<file path="src/rtl/alu_arb_pkg.sv">
// Shared types and constants for the two-requester ALU arbiter.
package alu_arb_pkg;
  typedef enum logic [1:0] {
    IDLE = 2'd0,
    EXEC = 2'd1,
    RESP = 2'd2
  } state_e;

  localparam logic [1:0] ALU_OP_ADD  = 2'b00;
  localparam logic [1:0] ALU_OP_SUB  = 2'b01;
  localparam logic [1:0] ALU_OP_NOT  = 2'b10;
  localparam logic [1:0] ALU_OP_RSVD = 2'b11;

  localparam logic REQ0 = 1'b0;
  localparam logic REQ1 = 1'b1;
endpackage

</file>
<file path="src/rtl/alu_arb_pick.sv">
// 2-way request picker: round-robin by default, fixed priority to requester 0
// when ALU_ARB_FIXED_PRIO_EN is defined.
module alu_arb_pick
  import alu_arb_pkg::*;
(
  input  logic [1:0] req_valid,
  input  logic       last_grant,
  output logic       grant_valid,
  output logic       grant_id
);
  assign grant_valid = |req_valid;

`ifdef ALU_ARB_FIXED_PRIO_EN
  logic unused_last_grant;
  assign unused_last_grant = last_grant;
  assign grant_id = req_valid[0] ? REQ0 : REQ1;
`else
  // On a tie the requester that did not win last time goes next.
  assign grant_id = (&req_valid) ? ~last_grant : req_valid[1];
`endif
endmodule

</file>
<file path="src/rtl/alu_arbiter.sv">
// Arbitrates two requesters onto one shared combinational ALU and returns the
// tagged result on a backpressured response channel. Option: ALU_ARB_FIXED_PRIO_EN.
module alu_arbiter
  import alu_arb_pkg::*;
#(
  parameter int WIDTH = 16,
  parameter int OPW   = 2
) (
  input  logic             clock,
  input  logic             clear,
  input  logic [1:0]       req_valid,
  output logic [1:0]       req_ready,
  input  logic [OPW-1:0]   req0_op,
  input  logic [WIDTH-1:0] req0_a,
  input  logic [WIDTH-1:0] req0_b,
  input  logic [OPW-1:0]   req1_op,
  input  logic [WIDTH-1:0] req1_a,
  input  logic [WIDTH-1:0] req1_b,
  output logic [OPW-1:0]   alu_op,
  output logic [WIDTH-1:0] alu_a,
  output logic [WIDTH-1:0] alu_b,
  input  logic [WIDTH-1:0] alu_result,
  output logic             rsp_valid,
  input  logic             rsp_ready,
  output logic             rsp_id,
  output logic [WIDTH-1:0] rsp_data
);
  state_e           state_q, state_d;
  logic             last_grant_q, owner_q;
  logic [OPW-1:0]   alu_op_q;
  logic [WIDTH-1:0] alu_a_q, alu_b_q;
  logic             rsp_valid_q, rsp_id_q;
  logic [WIDTH-1:0] rsp_data_q;
  logic             grant_valid, grant_id, accept;

  alu_arb_pick u_pick (
    .req_valid   (req_valid),
    .last_grant  (last_grant_q),
    .grant_valid (grant_valid),
    .grant_id    (grant_id)
  );

  assign accept = (state_q == IDLE) && grant_valid;

  always_comb begin
    req_ready = 2'b00;
    if (accept) req_ready[grant_id] = 1'b1;
  end

  always_comb begin
    state_d = state_q;
    case (state_q)
      IDLE:    if (accept) state_d = EXEC;
      EXEC:    state_d = RESP;
      RESP:    if (rsp_ready) state_d = IDLE;
      default: state_d = IDLE;
    endcase
  end

  always_ff @(posedge clock) begin
    if (clear) begin
      state_q      <= IDLE;
      last_grant_q <= REQ1;
      owner_q      <= REQ0;
      alu_op_q     <= '0;
      alu_a_q      <= '0;
      alu_b_q      <= '0;
      rsp_valid_q  <= 1'b0;
      rsp_id_q     <= REQ0;
      rsp_data_q   <= '0;
    end else begin
      state_q <= state_d;
      if (accept) begin
        alu_op_q     <= (grant_id == REQ1) ? req1_op : req0_op;
        alu_a_q      <= (grant_id == REQ1) ? req1_a  : req0_a;
        alu_b_q      <= (grant_id == REQ1) ? req1_b  : req0_b;
        owner_q      <= grant_id;
        last_grant_q <= grant_id;
      end
      // The ALU has settled on the registered operands by the end of EXEC.
      if (state_q == EXEC) begin
        rsp_data_q  <= alu_result;
        rsp_id_q    <= owner_q;
        rsp_valid_q <= 1'b1;
      end
      if (state_q == RESP && rsp_ready) rsp_valid_q <= 1'b0;
    end
  end

  assign alu_op    = alu_op_q;
  assign alu_a     = alu_a_q;
  assign alu_b     = alu_b_q;
  assign rsp_valid = rsp_valid_q;
  assign rsp_id    = rsp_id_q;
  assign rsp_data  = rsp_data_q;
endmodule

</file>
<file path="config.mk">
export PLATFORM = ihp-sg13g2
export DESIGN_NAME = alu_arbiter
export DESIGN_NICKNAME = d
export VERILOG_FILES = /design/src/rtl/alu_arb_pkg.sv /design/src/rtl/alu_arb_pick.sv /design/src/rtl/alu_arbiter.sv
export SDC_FILE = /design/constraint.sdc
export NUM_CORES = 1
export LEC_CHECK = 0
export ABC_AREA = 1
export BUFFER_PORTS_ARGS = -buffer_cell sg13g2_buf_4
export CORE_ASPECT_RATIO = 0.75
export CORE_MARGIN = 20
export CORE_UTILIZATION = 25
export DETAILED_ROUTE_END_ITERATION = 7
export MAX_ROUTING_LAYER = Metal4
export PLACE_DENSITY_LB_ADDON = 0.1
export RECOVER_POWER = 100
export SLEW_MARGIN = 20
export SYNTH_ARGS = -nofsm -noshare
export SYNTH_HDL_FRONTEND = slang
export SYNTH_SLANG_ARGS = --single-unit
</file>
<file path="constraint.sdc">
create_clock -name clock -period 1.2 [get_ports clock]
set_clock_uncertainty 0.15 [all_clocks]
set_input_delay 0.24 -clock clock [delete_from_list [all_inputs] [get_ports clock]]
set_output_delay 0.24 -clock clock [all_outputs]
set_load 0.02 [all_outputs]
</file>
# Word-level counts from Yosys, hierarchy flattened
# Cells that the tools add are included.
[totals]
regBits = 56
in_bits = 89
output_inout_bits = 54
word_cells = 34
[classes]
n_lt_le_gt_ge = 2
n_eq_ne = 4
muxes = 10
bitwise = 1
n_reduce_logical = 8
[ops]
columns = ["operator", "n"]
rows = [
  ["$mux W16", 2],
  ["$mux W2", 4],
  ["$pmux W2 S3", 1],
  ["$ne A2 B2 Y1 const B", 2],
  ["$reduce_and A2 Y1", 2],
  ["$reduce_or A2 Y1", 2],
  ["$logic_and A1 B1 Y1", 3],
  ["$eq A2 B1 Y1 const B", 1],
  ["$eq A2 B2 Y1 const B", 1],
  ["$logic_not A2 Y1", 1],
  ["$lt A1 B2 Y1 const B", 1],
  ["$mux W1", 2],
  ["$demux W1 S1", 1],
  ["$ge A1 B1 Y1 const B", 1],
  ["$not A1 Y1", 1],
]

# Depth between registers and ports, before layout
[logic_depth]
word_depth = 7
ltp_mapped = 7
mapped_depth_nobuf = 6

# Modules after synthesis
# A second synthesis with hierarchy kept.
[hier_totals]
hier_cells = 429
area_unflattened_um2 = 5582.9
[by_module_without_submodules]
columns = ["mod", "instances", "cells_per_inst", "area_each_um2", "seq_area_each_um2"]
rows = [
  ["alu_arbiter", 1, 426, 5548.4, 2743.4],
  ["alu_arb_pick", 1, 3, 34.5, 0.0],
]

# Worst setup path before layout
# No wires, ideal clock.
[synth_path]
kind = "input port to output port"
startpoint = "input port req_valid[1]"
endpoint = "output port req_ready[1]"
arrival_ps = 786
required_ps = 810
path_slack_ps = 24
path_stages = 6
path_buffers = 2
cell_sequence = "buf_4 > nand2_2 > buf_1 > inv_1 > nand2_1 > inv_1"
[synth_between]
elab_chain_len = 7
word_cells_on_any_way = 10
cone_classes = "2 x order compare; 4 x mux; 4 x reduce/logical"
[synth_lines]
columns = ["element", "line_no", "rtl"]
rows = [
  ["start: declaration", "alu_arbiter.sv:11", "input logic [1:0] req_valid,"],
  ["$reduce_and A2 Y1", "alu_arb_pick.sv:19", "assign grant_id = (&req_valid) ? ~last_grant : req_valid[1];"],
  ["$mux W1", "alu_arb_pick.sv:19", ""],
  ["$lt A1 B2 Y1 (implied by the code) or $ge A1 B1 Y1 (tied branches)", "alu_arbiter.sv:47", "if (accept) req_ready[grant_id] = 1'b1;"],
  ["$logic_and A1 B1 Y1 (implied by the code)", "alu_arbiter.sv:47", ""],
  ["$mux W1 (implied by the code)", "alu_arbiter.sv:47", ""],
  ["$demux W1 S1", "alu_arbiter.sv:47", ""],
  ["$mux W2 (*)", "alu_arbiter.sv:47", ""],
  ["end: declaration", "alu_arbiter.sv:12", "output logic [1:0] req_ready,"],
]
# Mark *: on every way between the ends. The rest lies on a longest branch, timed or not.

# Final worst setup path
[layout_path]
startpoint = "register state_q[0]"
endpoint = "output port req_ready[0]"
[layout_between]
elab_chain_len = 3
[layout_lines]
columns = ["element", "line_no", "rtl"]
rows = [
  ["start: declaration", "alu_arbiter.sv:28", "state_e state_q, state_d;"],
  ["start signal: assignment", "alu_arbiter.sv:72", "state_q <= state_d;"],
  ["$logic_not A2 Y1", "alu_arbiter.sv:43", "assign accept = (state_q == IDLE) && grant_valid;"],
  ["$logic_and A1 B1 Y1", "alu_arbiter.sv:43", ""],
  ["$mux W2", "alu_arbiter.sv:47", ""],
]
# Every way passes these cells.

==> run_summary.xml <==
<?xml version="1.0" encoding="UTF-8"?>
<metrics>
  <group name="hold_path">
    <metric name="min_path_type" unit="">in -&gt; reg</metric>
    <metric name="hp-start" unit="">rsp_ready</metric>
  </group>
  <group name="sta">
    <metric name="postLayoutSetupSlackWorst" unit="ns">0.04604</metric>
    <metric name="timing.slew.headroom" unit="">0.9374</metric>
    <metric name="post-route-period-util" unit="">0.9616</metric>
    <metric name="pins_over_their_fanout_limit" unit="">0</metric>
    <metric name="timing_hold_violations_final" unit="">0</metric>
    <metric name="final-setup-viol-count" unit="">0</metric>
    <metric name="max_freq" unit="MHz">866.6</metric>
    <metric name="tightestPinTransition" unit="ns">0.1570</metric>
    <metric name="timing.hold.ws" unit="ns">0.07185</metric>
    <metric name="grt_setup_unrepaired" unit="">yes</metric>
    <metric name="final_period_minus_worst_setup_slack" unit="ns">1.154</metric>
    <metric name="final_slew_violations" unit="">0</metric>
    <metric name="fin_tns_setup" unit="ns">0</metric>
  </group>
  <group name="logic_synthesis">
    <metric name="synth_commonest_cells" unit="">sg13g2_nand2_1, sg13g2_dfrbpq_1, sg13g2_a21oi_1</metric>
    <metric name="yosysMostFrequentCell" unit="">sg13g2_nand2_1</metric>
    <metric name="yosys_warns" unit="">1</metric>
    <metric name="yosysTopAreaCellShare" unit="">0.5345</metric>
    <metric name="synth_ff_type" unit="">sg13g2_dfrbpq_1</metric>
    <metric name="post_synth_inst_count" unit="">360</metric>
    <metric name="post_synth_instance_area" unit="um^2">5133</metric>
    <metric name="ys_types" unit="">14</metric>
    <metric name="synth-seq-cells" unit="">56</metric>
    <metric name="syn_area_per_cell" unit="um^2">14.26</metric>
    <metric name="synth.largest_area_cell" unit="">sg13g2_dfrbpq_1</metric>
    <metric name="netlist_top_cells_area" unit="">sg13g2_dfrbpq_1, sg13g2_nand2_1, sg13g2_a21oi_1</metric>
    <metric name="synth_sequential_area_ratio" unit="">0.5345</metric>
  </group>
  <group name="global_routing">
    <metric name="grt_usage" unit="">0.08253</metric>
    <metric name="grt.overflow.total" unit="">0</metric>
    <metric name="wire_length_of_the_first_global_routing_pass" unit="um">21930</metric>
    <metric name="grt_max_degree" unit="">9</metric>
    <metric name="antenna_found_initial" unit="">0</metric>
    <metric name="via_count_of_the_first_global_routing_pass" unit="">3337</metric>
  </group>
  <group name="power">
    <metric name="leakage" unit="uW">0.7951</metric>
    <metric name="cell_area_power_density" unit="nW/um^2">592.3</metric>
    <metric name="total_switching_power" unit="uW">971.7</metric>
    <metric name="cell_internal_pwr" unit="uW">3725</metric>
    <metric name="vdd_ir_drop_max" unit="V">0.006979</metric>
    <metric name="comb_power_share" unit="">0.192</metric>
    <metric name="power.switching_fraction" unit="">0.2069</metric>
    <metric name="share_seq_of_total_power" unit="">0.595</metric>
    <metric name="part_of_the_power_in_the_clock_network" unit="">0.213</metric>
  </group>
  <group name="floorplanning">
    <metric name="core" unit="um^2">19970</metric>
    <metric name="die_y" unit="um">164.1</metric>
    <metric name="tap_cells" unit="">0</metric>
    <metric name="core.rowCount" unit="">32</metric>
    <metric name="fp.dieW" unit="um">205.5</metric>
    <metric name="initial_core_util" unit="">0.2570</metric>
    <metric name="floorplan.io_pins" unit="">143</metric>
    <metric name="fp.dieArea" unit="um^2">33710</metric>
  </group>
  <group name="finish">
    <metric name="multi_input_comb_area" unit="um^2">2063</metric>
    <metric name="layout-drive-gt1-share" unit="">0.2207</metric>
    <metric name="flow.area_growth_from_synthesis" unit="%">54.51</metric>
    <metric name="fin_area" unit="um^2">7931</metric>
    <metric name="seq_cell_area" unit="um^2">2745</metric>
    <metric name="antenna-diode-count" unit="">0</metric>
    <metric name="design.final.nets" unit="">689</metric>
    <metric name="nFillCells" unit="">1300</metric>
  </group>
  <group name="clock_tree">
    <metric name="cts_buffer_depth" unit="">2</metric>
    <metric name="clock_slew_seen_by_the_registers_of_the_worst_setup_and_hold_paths" unit="ns">0.03</metric>
    <metric name="cts_root_buf" unit="">sg13g2_buf_8</metric>
    <metric name="clk-insertion-delay-late" unit="ns">0.18</metric>
    <metric name="tritoncts" unit="">built</metric>
    <metric name="total_clock_buffers_created_by_cts" unit="">9</metric>
    <metric name="h-tree-depth" unit="">3</metric>
    <metric name="tritoncts_num_sinks" unit="">56</metric>
  </group>
  <group name="setup_path">
    <metric name="crit_path_end_kind" unit="">output port</metric>
    <metric name="critical-path-slowest-cell" unit="">sg13g2_dfrbpq_2</metric>
    <metric name="path_class" unit="">reg -&gt; out</metric>
    <metric name="crit_buf_inv" unit="">2</metric>
    <metric name="crit_family" unit="">flip-flops</metric>
    <metric name="crit_fanout" unit="">3</metric>
    <metric name="worst_path_most_repeated_cell" unit="">sg13g2_nor2_2</metric>
    <metric name="crit_chain" unit="">nor2_2, o21ai_1, buf_4, nor2_2, buf_8</metric>
    <metric name="slowest_delay" unit="ns">0.19</metric>
    <metric name="cp-startpoint" unit="">state_q[0]</metric>
    <metric name="required_time_at_the_endpoint_of_the_critical_path" unit="ns">0.81</metric>
    <metric name="timing.critical_path.from_type" unit="">register</metric>
    <metric name="r2r_start" unit="">state_q[0]</metric>
    <metric name="cp.arrival" unit="ns">0.76</metric>
  </group>
  <group name="drt">
    <metric name="metal3_length" unit="um">6882</metric>
    <metric name="wirelength" unit="um">14310</metric>
    <metric name="drt.antenna.violating_nets" unit="">0</metric>
    <metric name="drt-pass1-iter-count" unit="">4</metric>
    <metric name="route.detailed.vias_per_inst" unit="">4.771</metric>
    <metric name="via_count" unit="">2853</metric>
    <metric name="routedLengthmetal2" unit="um">7355</metric>
    <metric name="routed-wl-metal4" unit="um">73</metric>
    <metric name="avgRoutedWirePerCell" unit="um">23.93</metric>
    <metric name="drc_errors" unit="">0</metric>
    <metric name="detailedRoute.firstIterationViolations" unit="">93</metric>
  </group>
  <group name="placed_design">
    <metric name="post_place_instance_area" unit="um^2">8021</metric>
    <metric name="io_buffers" unit="">142</metric>
    <metric name="pre_cts_ws" unit="ns">-0.05243</metric>
    <metric name="gpl.final_weighted_congestion" unit="">0.6937</metric>
    <metric name="dp.final_hpwl" unit="um">12150</metric>
  </group>
  <group name="status">
    <metric name="status" unit="">completed</metric>
  </group>
  <group name="job">
    <metric name="cap_viol_max_count" unit="">0</metric>
  </group>
</metrics>
==> registers in the layout, summed over array words and instances (netlist names) <==
signal	count
alu_a	16
state_q	2
alu_op	2
rsp_data	16
rsp_id	1
last_grant_q	1
rsp_valid	1
owner_q	1
alu_b	16
==> metrics by stage <==
stage	power [uW]	std cells	util
floorplan	3216	415	-
global placement	3816	584	0.4016
detailed placement	3824	584	0.4016
CTS	4852	595	0.4132
global route	4920	598	0.3971
finish	4697	598	0.3971
==> cell families (layout without fill, tap and decap cells) <==
logic type,count (synthesis),in the layout,share of synthesized area
and+or+nand+nor,182,182,0.2715
AOI/OAI and AO/OA,72,72,0.1283
DFF,56,56,0.5345
buffers and inverters,49,232,0.06433
other,1,56,0.001414
==> final cells by class <==
cell class,count,area share
inverter,23,0.01624
tie,56,0.05125
timing repair buffer,200,0.2995
sequential,56,0.3461
multi-input combinational,254,0.2601
clock buffer,9,0.02677
==> worst paths after layout <==
path	end	slack, ns	cells after the start
min	rsp_valid	0.07	2
max	req_ready[0]	0.05	5
max reg2reg	alu_b[4]	0.11	8
min reg2reg	rsp_id	0.13	2
==> power by group through the flow <==
stage | clock network (uW) | registers (uW) | logic, uW
3_3_place_gp | 0 | 2830 | 989
3_5_place_dp | 0 | 2830 | 995
5_1_grt | 1110 | 2810 | 1010
6_report | 1000 | 2790 | 901
2_1_floorplan | 0 | 2900 | 318
4_1_cts | 1050 | 2810 | 1000
==> routing by layer <==
metal,share of wire,up-vias,track usage
Metal2,0.51,1221,0.1358
Metal5,0,-,-
Metal1,-,1620,-
Metal3,0.48,12,0.1044
Metal4,0.0051,0,0
==> layout by cell type, fill, tap and decap left out, drive strengths merged <==
master / netlist / routed
nand3: 35 / 35
a221oi: 1 / 1
buf: 26 / 209
nand2b: 1 / 1
nor2: 4 / 4
tiehi: 1 / 56
a21oi: 53 / 53
inv: 23 / 23
o21ai: 18 / 18
dfrbpq: 56 / 56
nand2: 142 / 142
==> timing repair <==
| item | in CTS | in global routing |
|---|---|---|
| hold buffers | 0 | 0 |
| setup endpoints to repair | 3 | 23 |
| gates resized for setup | 1 | 8 |
| pin swaps | 0 | 2 |
| setup buffers | 2 | 3 |
(Power assumes the default switching activity.)
